--- config.mk ---
export PLATFORM = ihp-sg13g2
export DESIGN_NAME = nibble_add_ctrl
export DESIGN_NICKNAME = d
export VERILOG_FILES = /design/src/rtl/nibble_add_ctrl_pkg.sv /design/src/rtl/adder4_slice.sv /design/src/rtl/nibble_add_ctrl.sv
export SDC_FILE = /design/constraint.sdc
export NUM_CORES = 1
export LEC_CHECK = 0
export ABC_CLOCK_PERIOD_IN_PS = 1900
export BUFFER_PORTS_ARGS = -buffer_cell sg13g2_buf_4
export CORE_MARGIN = 25
export CORE_UTILIZATION = 50
export CTS_CLUSTER_SIZE = 8
export DETAILED_ROUTE_END_ITERATION = 6
export HOLD_SLACK_MARGIN = 0.05
export PLACE_DENSITY = 0.78
export SLEW_MARGIN = 0
export SYNTH_ARGS = -nofsm -noshare
export SYNTH_HDL_FRONTEND = slang
export SYNTH_HIERARCHICAL = 1
export SYNTH_SLANG_ARGS = --single-unit
--- constraint.sdc ---
create_clock -name clk -period 1.9 [get_ports clk]
set_clock_uncertainty 0.05 [all_clocks]
set_input_delay 0.38 -clock clk [delete_from_list [all_inputs] [get_ports clk]]
set_output_delay 0.38 -clock clk [all_outputs]
set_load 0.02 [all_outputs]
--- src/rtl/nibble_add_ctrl_pkg.sv ---
// Shared types and constants for the nibble-serial add/subtract controller.
package nibble_add_ctrl_pkg;

  localparam int unsigned SLICE_W = 4;

  localparam logic OP_ADD = 1'b0;
  localparam logic OP_SUB = 1'b1;

  typedef enum logic [1:0] {
    StIdle = 2'd0,
    StRun  = 2'd1,
    StDone = 2'd2
  } state_e;

endpackage

--- src/rtl/adder4_slice.sv ---
// Combinational 4-bit ripple adder slice; also exposes the carry into bit 3.
module adder4_slice
  import nibble_add_ctrl_pkg::*;
(
  input  logic [SLICE_W-1:0] a,
  input  logic [SLICE_W-1:0] b,
  input  logic               cin,
  output logic [SLICE_W-1:0] s,
  output logic               cout,
  output logic               c3
);

  logic [SLICE_W-1:0] low;
  logic [1:0]         high;

  // Split at bit 3 so the MSB carry-in is available for overflow detection.
  assign low  = {1'b0, a[SLICE_W-2:0]} + {1'b0, b[SLICE_W-2:0]} + {{(SLICE_W-1){1'b0}}, cin};
  assign c3   = low[SLICE_W-1];
  assign high = {1'b0, a[SLICE_W-1]} + {1'b0, b[SLICE_W-1]} + {1'b0, c3};

  assign s    = {high[0], low[SLICE_W-2:0]};
  assign cout = high[1];

endmodule

--- src/rtl/nibble_add_ctrl.sv ---
// Nibble-serial adder/subtractor: one shared 4-bit slice, LSB nibble first,
// IDLE -> RUN (NIBBLES cycles) -> DONE (one-cycle done pulse).
module nibble_add_ctrl
  import nibble_add_ctrl_pkg::*;
#(
  parameter int unsigned NIBBLES = 4
) (
  input  logic                   clk,
  input  logic                   rst_n,
  input  logic                   start,
  input  logic                   op,
  input  logic [4*NIBBLES-1:0]   a,
  input  logic [4*NIBBLES-1:0]   b,
  output logic                   busy,
  output logic                   done,
  output logic [4*NIBBLES-1:0]   sum,
  output logic                   cout,
  output logic                   ovf
);

  localparam int unsigned W    = SLICE_W * NIBBLES;
  localparam int unsigned IdxW = (NIBBLES > 1) ? $clog2(NIBBLES) : 1;
  localparam logic [IdxW-1:0] LastIdx = IdxW'(NIBBLES - 1);

  state_e            state_q, state_d;
  logic [W-1:0]      a_q, a_d;
  logic [W-1:0]      b_q, b_d;
  logic [W-1:0]      sum_q, sum_d;
  logic [IdxW-1:0]   idx_q, idx_d;
  logic              carry_q, carry_d;
  logic              cout_q, cout_d;
  logic              ovf_q, ovf_d;

  logic [SLICE_W-1:0] a_nib, b_nib, s_nib;
  logic               slice_cout, slice_c3;

  // Only indices 0..NIBBLES-1 can select a nibble; anything else yields zero.
  always_comb begin
    a_nib = '0;
    b_nib = '0;
    for (int unsigned i = 0; i < NIBBLES; i++) begin
      if (idx_q == IdxW'(i)) begin
        a_nib = a_q[SLICE_W*i +: SLICE_W];
        b_nib = b_q[SLICE_W*i +: SLICE_W];
      end
    end
  end

  adder4_slice u_slice (
    .a    (a_nib),
    .b    (b_nib),
    .cin  (carry_q),
    .s    (s_nib),
    .cout (slice_cout),
    .c3   (slice_c3)
  );

  always_comb begin
    state_d = state_q;
    a_d     = a_q;
    b_d     = b_q;
    sum_d   = sum_q;
    idx_d   = idx_q;
    carry_d = carry_q;
    cout_d  = cout_q;
    ovf_d   = ovf_q;

    unique case (state_q)
      StIdle: begin
        if (start) begin
          state_d = StRun;
          a_d     = a;
          // Subtract as A + ~B + 1: the +1 enters as the initial carry.
          b_d     = (op == OP_SUB) ? ~b : b;
          idx_d   = '0;
          carry_d = op;
        end
      end
      StRun: begin
        for (int unsigned i = 0; i < NIBBLES; i++) begin
          if (idx_q == IdxW'(i)) sum_d[SLICE_W*i +: SLICE_W] = s_nib;
        end
        carry_d = slice_cout;
        if (idx_q == LastIdx) begin
          state_d = StDone;
          idx_d   = '0;
          cout_d  = slice_cout;
          ovf_d   = slice_c3 ^ slice_cout;
        end else begin
          idx_d = idx_q + IdxW'(1);
        end
      end
      StDone: state_d = StIdle;
      default: state_d = StIdle;
    endcase
  end

  always_ff @(posedge clk or negedge rst_n) begin
    if (!rst_n) begin
      state_q <= StIdle;
      a_q     <= '0;
      b_q     <= '0;
      sum_q   <= '0;
      idx_q   <= '0;
      carry_q <= 1'b0;
      cout_q  <= 1'b0;
      ovf_q   <= 1'b0;
    end else begin
      state_q <= state_d;
      a_q     <= a_d;
      b_q     <= b_d;
      sum_q   <= sum_d;
      idx_q   <= idx_d;
      carry_q <= carry_d;
      cout_q  <= cout_d;
      ovf_q   <= ovf_d;
    end
  end

  assign busy = (state_q == StRun) || (state_q == StDone);
  assign done = (state_q == StDone);
  assign sum  = sum_q;
  assign cout = cout_q;
  assign ovf  = ovf_q;

endmodule

Yosys cells after proc, flatten, opt, wreduce, memory -nomap -nowiden
Cells that the tools add are included.
W data, S select, Z words.
{"block": "word_totals", "register_bits": 55, "latch_bits": 0, "ram_bits": 0, "rom_bits": 0, "elab_cells": 53, "n_memories": 0}
{"block": "classes", "n_addsub": 5, "n_mul": 0, "div": 0, "order_cmp": 0, "n_eq_ne": 7, "n_shift": 0, "muxes": 17, "n_bitwise": 2, "n_reduce_logical": 11}
{"op": "$mux W4", "n": 8}
{"op": "$mux W16", "n": 1}
{"op": "$not A16 Y16", "n": 1}
{"op": "$reduce_and A2 Y1", "n": 7}
{"op": "$mux W2", "n": 4}
{"op": "$pmux W2 S2", "n": 2}
{"op": "$eq A2 B2 Y1 const B", "n": 3}
{"op": "$add A3 B3 Y4", "n": 1}
{"op": "$add A4 B1 Y4", "n": 1}
{"op": "$eq A2 B1 Y1 const B", "n": 2}
{"op": "$logic_not A2 Y1", "n": 2}
{"op": "$ne A2 B2 Y1 const B", "n": 2}
{"op": "$add A1 B1 Y2", "n": 1}
{"op": "$add A2 B1 Y2", "n": 1}
{"op": "$add A2 B1 Y2 const B", "n": 1}
{"op": "$pmux W1 S2", "n": 1}
{"op": "$reduce_bool A2 Y1", "n": 1}
{"op": "$logic_or A1 B1 Y1", "n": 1}
{"op": "$mux W1", "n": 1}
{"op": "$xor A1 B1 Y1", "n": 1}

Depth between registers and ports, before layout
Gate-level depths: netlist of the first run.
{"block": "logic_depth", "word_depth": 9, "mapped_depth": 10, "depth_no_buf": 8}

Modules after synthesis
Netlist of the first run, hierarchy kept.
{"mod": "nibble_add_ctrl", "n_inst": 1, "cells_each": 166, "area_each_um2": 4575.9, "seq_area_each_um2": 2694.4}
{"mod": "adder4_slice", "n_inst": 1, "cells_each": 23, "area_each_um2": 259.5, "seq_area_each_um2": 0.0}

Worst setup path after synthesis of the first run
No wires, ideal clock.
{"block": "synth_timing", "kind": "register -> register", "from": "register idx_q[0]", "to": "register ovf_q (netlist: ovf)", "setup_time_ps": 118, "arrival_ps": 1557, "t_required_ps": 1732, "slack_ps": 175, "path_stages_with_launch": 11, "n_path_buf": 2, "synth_period_minus_slack_ps": 1725, "path_cell_list": "dfrbpq_1 -> buf_8 -> buf_2 -> mux4_1 -> or2_1 -> nand3_1 -> a221oi_1 -> a21oi_1 -> nor2_1 -> xor2_1 -> mux2_1"}
{"block": "synth_via", "elab_chain_len": 9, "word_cells_on_any_way": 18, "classes_between": "add/sub (4); eq/ne (3); mux (8); bitwise (1); reduce/logical (2)"}
{"item": "start: declaration", "line": "nibble_add_ctrl.sv:29", "source": "logic [IdxW-1:0] idx_q, idx_d;"}
{"item": "start signal: assignment", "line": "nibble_add_ctrl.sv:113", "source": "idx_q <= idx_d;"}
{"item": "$logic_not A2 Y1", "line": "nibble_add_ctrl.sv:42", "source": "if (idx_q == IdxW'(i)) begin"}
{"item": "$mux W4 (3 in series)", "line": "nibble_add_ctrl.sv:42"}
{"item": "$mux W4 *", "line": "nibble_add_ctrl.sv:42"}
{"item": "net a_nib[1]", "line": "nibble_add_ctrl.sv:34", "source": "logic [SLICE_W-1:0] a_nib, b_nib, s_nib;"}
{"item": "$add A3 B3 Y4 *", "line": "adder4_slice.sv:17", "source": "assign low = {1'b0, a[SLICE_W-2:0]} + {1'b0, b[SLICE_W-2:0]} + {{(SLICE_W-1){1'b0}}, cin};"}
{"item": "$add A4 B1 Y4 *", "line": "adder4_slice.sv:17"}
{"item": "net slice_c3", "line": "nibble_add_ctrl.sv:35", "source": "logic slice_cout, slice_c3;"}
{"item": "$add A2 B1 Y2 *", "line": "adder4_slice.sv:19", "source": "assign high = {1'b0, a[SLICE_W-1]} + {1'b0, b[SLICE_W-1]} + {1'b0, c3};"}
{"item": "net slice_cout", "line": "nibble_add_ctrl.sv:35"}
{"item": "$xor A1 B1 Y1 *", "line": "nibble_add_ctrl.sv:88", "source": "ovf_d = slice_c3 ^ slice_cout;"}
{"item": "end signal: assignment", "line": "nibble_add_ctrl.sv:116", "source": "ovf_q <= ovf_d;"}
{"item": "end: declaration", "line": "nibble_add_ctrl.sv:32", "source": "logic ovf_q, ovf_d;"}
Mark *: on every way through the listed nets, which the timed path passes. The rest lies on a longest branch.
A chain may end at the register's enable or synchronous reset.

Worst setup path after layout of the first run
{"block": "layout_timing", "from": "register idx_q[1]", "to": "register ovf_q (netlist: ovf)"}
{"block": "layout_via", "elab_chain_len": 9, "word_cells_on_any_way": 18, "classes_between": "add/sub (4); eq/ne (3); mux (8); bitwise (1); reduce/logical (2)"}
{"item": "$logic_not A2 Y1", "line": "nibble_add_ctrl.sv:42"}
{"item": "$mux W4 (3 in series)", "line": "nibble_add_ctrl.sv:42"}
{"item": "$mux W4 *", "line": "nibble_add_ctrl.sv:42"}
{"item": "net b_nib[2]", "line": "nibble_add_ctrl.sv:34"}
{"item": "$add A3 B3 Y4 *", "line": "adder4_slice.sv:17"}
{"item": "$add A4 B1 Y4 *", "line": "adder4_slice.sv:17"}
{"item": "net slice_c3", "line": "nibble_add_ctrl.sv:35"}
{"item": "$add A2 B1 Y2 *", "line": "adder4_slice.sv:19"}
{"item": "net slice_cout", "line": "nibble_add_ctrl.sv:35"}
{"item": "$xor A1 B1 Y1 *", "line": "nibble_add_ctrl.sv:88"}
Marks and branches as above.

==> impl_metrics.py, run 1 <==
metrics = {
    "status": {
        "outcome": "completed",
    },
    "detailed_routing": {
        "post-route-drc-count": 0,
        "wire_per_inst_um": 28.7,
        "dr.pass1.iters": 4,
        "initialDrtViolationCount": 88,
        "ant_nets": 0,
        "wirelength_um": 7520,
        "viasPerCell": 5.89,
        "via_count": 1543,
    },
    "cells_and_area": {
        "antenna-diode-count": 0,
        "drive_gt1_share_pct": 26.7,
        "layout.nets": 299,
        "syn_to_final_growth_pct": 18.3,
    },
    "timing": {
        "setup-violations-final": 0,
        "slew_headroom_pct": 84.0,
        "hold_viol": 0,
        "fin_crit_ns": 1.72,
        "rsz0062_at_grt": "no",
        "period_share_pct": 90.5,
        "drv_fanout": 0,
        "worst_pin_slew_ns": 0.402,
        "tns_ns": 0,
        "fmaxAchievable_ghz": 0.582,
        "finalMaxSlewViolations": 0,
    },
    "setup_path": {
        "setup.worst_path.end_class": "flop",
        "arrival_ns": 1.78,
        "path_class": "reg2reg",
        "r2r_slack_ns": 0.18,
        "timing.critical_path.from": "idx_q[1]",
        "r2r_end": "ovf",
        "worst_ep_required_time_ns": 1.96,
        "r2r-start": "idx_q[1]",
        "cp_max_fo": 8,
        "worstSetupStartpointType": "flop",
        "worstRegToRegCells": 8,
    },
    "clock_network": {
        "cts_setup_buffers": 0,
        "numCtsBuffers": 9,
        "clockRootBuffer": "buf_4",
        "clk_latency_ns": 0.23,
        "postCtsHoldBufs": 0,
        "numClockSinks": 55,
        "cts_tree": "done",
        "htree_levels": 3,
        "cts_buffer_depth": 2,
        "ctsResizeCount": 0,
        "path_clk_slew_ns": 0.05,
    },
    "die": {
        "start_util_pct": 52.5,
        "n_tap_cell": 0,
        "rows": 25,
        "die-area_mm2": 0.0220,
        "coreArea_mm2": 0.00921,
        "dieWidth_um": 148,
        "io_pins": 56,
        "dieHeight_um": 148,
    },
    "global_route": {
        "overflow": 0,
        "antenna_found_initial": 0,
        "grt_max_degree": 9,
        "grt_pass1_wl_um": 11700,
        "grt_pass1_vias": 1736,
        "grtUsageTotal_pct": 4.95,
    },
    "yosys": {
        "ys_types": 28,
        "netlist_area_mm2": 0.00484,
        "synth_seq_cells": 55,
        "synth_fp_nets": 225,
        "ys_warn_count": 4,
        "synthCells": 189,
        "ys_seq_area_share_pct": 55.7,
        "syn_avg_cell_area_um2": 25.6,
        "synth-main-ff-cell": "dfrbpq_1",
    },
    "placed_design": {
        "io_buffer_count": 55,
        "gp_congestion": 0.523,
        "dp_hpwl_um": 6330,
    },
    "worst_hold_path": {
        "holdPathEnd": "b_q[0]",
        "hold_class": "reg2reg",
        "min_from": "b_q[0]",
        "min_path_cells": 1,
    },
    "flow_run": {
        "max_cap_viol_count": 0,
    },
}
## how the worst max path moves through the flow
stage          slack [ns]  end  depth (start not counted)
2_1_floorplan        0.17  ovf                         10
3_3_place_gp         0.31  ovf                          8
3_5_place_dp         0.20  ovf                          8
4_1_cts              0.17  ovf                          8
5_1_grt              0.03  ovf                          8
6_report             0.18  ovf                          8
## flip-flops by register name (all words and copies together) (netlist names)
signal and flops:
a_q 16, b_q 16, carry_q 1, cout 1
idx_q 2, ovf 1, state_q 2, sum 16
## kinds of logic (layout without fill, tap and decap cells)
group | after synthesis | after routing | synth area share [%]
AOI/OAI and AO/OA | 12 | 12 | 2.59
xor gates and xnor gates | 25 | 25 | 7.50
buffers and inverters | 15 | 88 | 4.39
DFF | 55 | 55 | 55.7
muxes | 58 | 58 | 25.1
and+or+nand+nor | 24 | 24 | 4.73
## cells in the mapped netlist, types with 2 or more instances
master | n | area share, %
a21oi_1 | 6 | 1.1
a221oi_1 | 2 | 0.60
and2_1 | 2 | 0.38
buf_2 | 3 | 0.56
buf_4 | 3 | 0.90
buf_8 | 5 | 2.4
dfrbpq_1 | 55 | 56
inv_1 | 3 | 0.34
mux2_1 | 50 | 19
mux4_1 | 8 | 6.3
nand3_1 | 2 | 0.38
nor2_1 | 7 | 1.1
nor2b_1 | 2 | 0.38
o21ai_1 | 3 | 0.56
or2_1 | 2 | 0.38
xnor2_1 | 7 | 2.1
xor2_1 | 18 | 5.4
## critical path, cell delays in order (launching register included)
cell	delay [ns]
dfrbpq_1	0.30
buf_1	0.25
mux4_1	0.18
a21oi_1	0.05
a221oi_1	0.27
a21oi_1	0.12
nor2_1	0.14
xor2_1	0.13
mux2_1	0.10
## stage by stage
stage	cell area, µm²	utilization [%]	hold slack [ns]	worst slack (ns)	std cells
2_1_floorplan	4840	-	0.249	0.175	189
3_3_place_gp	5580	60.7	0.260	0.313	252
3_5_place_dp	5580	60.7	0.261	0.195	252
4_1_cts	5720	62.1	0.274	0.170	262
5_1_grt	5720	62.1	0.258	0.0289	262
6_report	5720	62.1	0.269	0.180	262
## layout make-up
| type | instances | area (µm²) |
|---|---|---|
| clock inverter | 1 | 5.44 |
| inverter | 3 | 16.3 |
| clock buffer | 9 | 131 |
| timing repair buffer | 75 | 945 |
| fill | 441 | 3490 |
| sequential | 55 | 2690 |
| multi-input combinational | 119 | 1930 |
## cells in the final DEF, fill, tap and decap left out
cell,instances
or2_1,2
nor2_1,7
and2_1,2
buf_1,19
dfrbpq_1,55
mux2_1,50
nand2b_1,1
mux4_1,8
nand3b_1,1
xnor2_1,7
a221oi_1,2
inv_1,4
nand2_2,1
o21ai_1,3
xor2_1,18
buf_4,64
a21oi_1,6
a21o_2,1
buf_2,1
nor2b_1,2
nor3_2,1
or3_1,1
or2_2,1
nand2_1,1
nand4_1,1
nand3_1,2
nand2b_2,1
## metal layers
layer | vias up | track usage [%] | routed length (µm)
Metal4 | 0 | 0 | 39
Metal5 | - | 0 | 0
Metal2 | 667 | 11.9 | 3870
Metal1 | 864 | - | -
Metal3 | 12 | 8.33 | 3600
Power of run 1 is not shown: default switching activity piles up to over one toggle a cycle in this logic, so the estimate is an artifact.
==> run 2: changes to the inputs <==
- ABC_CLOCK_PERIOD_IN_PS: 1900 -> 1700
- PLACE_DENSITY: 0.78 -> 0.75
- clock period: 1.9 -> 1.7 ns (I/O delays scaled with it)
==> impl_metrics.py, run 2 (same netlist as run 1, synthesis figures left out) <==
metrics = {
    "status": {
        "outcome": "completed",
    },
    "cells_and_area": {
        "fillers": 439,
        "mostFrequentLayoutCell": "buf_4",
        "regArea_mm2": 0.00270,
        "final_cell_count_no_fill": 267,
        "fin_util_pct": 62.8,
        "antenna-diode-count": 0,
        "syn_to_final_growth_pct": 19.5,
        "mostFrequentLayoutCells": "buf_4, dfrbpq_1, mux2_1, xor2_1, buf_1",
        "multi_input_area_mm2": 0.00193,
        "drive_gt1_share_pct": 29.6,
        "layout.nets": 304,
    },
    "clock_network": {
        "clk_latency_ns": 0.24,
        "numClockSinks": 55,
        "path_clk_slew_ns": 0.05,
        "clockRootBuffer": "buf_4",
        "cts_buffer_depth": 2,
        "postCtsHoldBufs": 0,
        "numCtsBuffers": 9,
        "cts_tree": "done",
        "htree_levels": 3,
    },
    "detailed_routing": {
        "ant_nets": 0,
        "initialDrtViolationCount": 75,
        "wirelength_um": 7750,
        "route.metal3.wl_um": 3850,
        "wire_per_inst_um": 29.0,
        "dr_wl_metal4_um": 101,
        "wl_metal2_um": 3800,
        "routed.top_layer": "Metal4",
        "viasPerCell": 6.07,
        "post-route-drc-count": 0,
        "dr.pass1.iters": 4,
        "via_count": 1621,
    },
    "timing": {
        "worst_slack_ns": 0.104,
        "tns_ns": 0,
        "period_share_pct": 93.9,
        "fin_crit_ns": 1.60,
        "hold_viol": 0,
        "fmaxAchievable_ghz": 0.627,
        "drv_fanout": 0,
        "setup-violations-final": 0,
        "finalMaxSlewViolations": 0,
        "slew_headroom_pct": 83.9,
        "worst_pin_slew_ns": 0.404,
    },
    "placed_design": {
        "place_inst": 255,
        "dp_hpwl_um": 6390,
        "gp_congestion": 0.519,
        "io_buffer_count": 55,
        "pre_cts_ws_ns": 0.0215,
    },
    "die": {
        "n_tap_cell": 0,
        "start_util_pct": 52.5,
        "dieWidth_um": 148,
        "coreArea_mm2": 0.00921,
        "io_pins": 56,
        "rows": 25,
        "dieHeight_um": 148,
        "die-area_mm2": 0.0220,
    },
    "global_route": {
        "grt_pass1_wl_um": 12000,
        "grt_pass1_vias": 1828,
        "overflow": 0,
        "grt_max_degree": 9,
        "grtUsageTotal_pct": 5.08,
        "antenna_found_initial": 0,
    },
    "setup_path": {
        "cp_max_fo": 6,
        "worst_ep_required_time_ns": 1.77,
        "arrival_ns": 1.67,
        "worstSetupStartpointType": "flop",
        "setup.worst_path.end_class": "flop",
        "path_class": "reg2reg",
    },
    "worst_hold_path": {
        "hold_class": "in2reg",
    },
    "flow_run": {
        "max_cap_viol_count": 0,
    },
}
[run 2: through the flow]
stage          area, µm²  hold slack, ns
6_report            5780           0.237
5_1_grt             5780           0.208
4_1_cts             5760           0.230
3_5_place_dp        5620           0.261
3_3_place_gp        5620           0.262
2_1_floorplan       4840           0.249
[run 2: cell type report]
cell class | count | area share [%]
inverter | 3 | 0.282
clock inverter | 1 | 0.0942
timing repair buffer | 80 | 17.3
multi-input combinational | 119 | 33.4
sequential | 55 | 46.7
clock buffer | 9 | 2.26
[run 2: timing repair]
| item | in CTS | in global routing |
|---|---|---|
| setup endpoints to repair | 0 | 6 |
| setup buffers | 0 | 2 |
| gates resized for setup | 0 | 3 |
[run 2: final timing paths]
path,from,end,slack (ns),cells after the start
max reg2reg,idx_q[0],ovf,0.10,9
max,idx_q[0],ovf,0.10,9
min reg2reg,b_q[3],b_q[3],0.27,1
min,a[2],a_q[2],0.24,2
min in group asynchronous,rst_n,b_q[10],0.26,1
max in group asynchronous,rst_n,sum[5],0.92,3
[run 2: routing by layer]
| layer | up-vias | global-route usage (%) |
|---|---|---|
| Metal3 | 12 | 8.87 |
| Metal1 | 879 | - |
| Metal2 | 730 | 11.5 |
| Metal4 | 0 | 0.210 |
| Metal5 | - | 0 |
[run 2: worst max-delay path, cell delays in order, from the launching register on]
cell      delay (ns)
dfrbpq_2        0.23
mux4_1          0.29
or2_1           0.13
nand3_1         0.10
a221oi_1        0.20
buf_1           0.15
nor2_1          0.05
nor2_2          0.08
xor2_1          0.11
mux2_1          0.09
Power of run 2 is left out for the same reason.
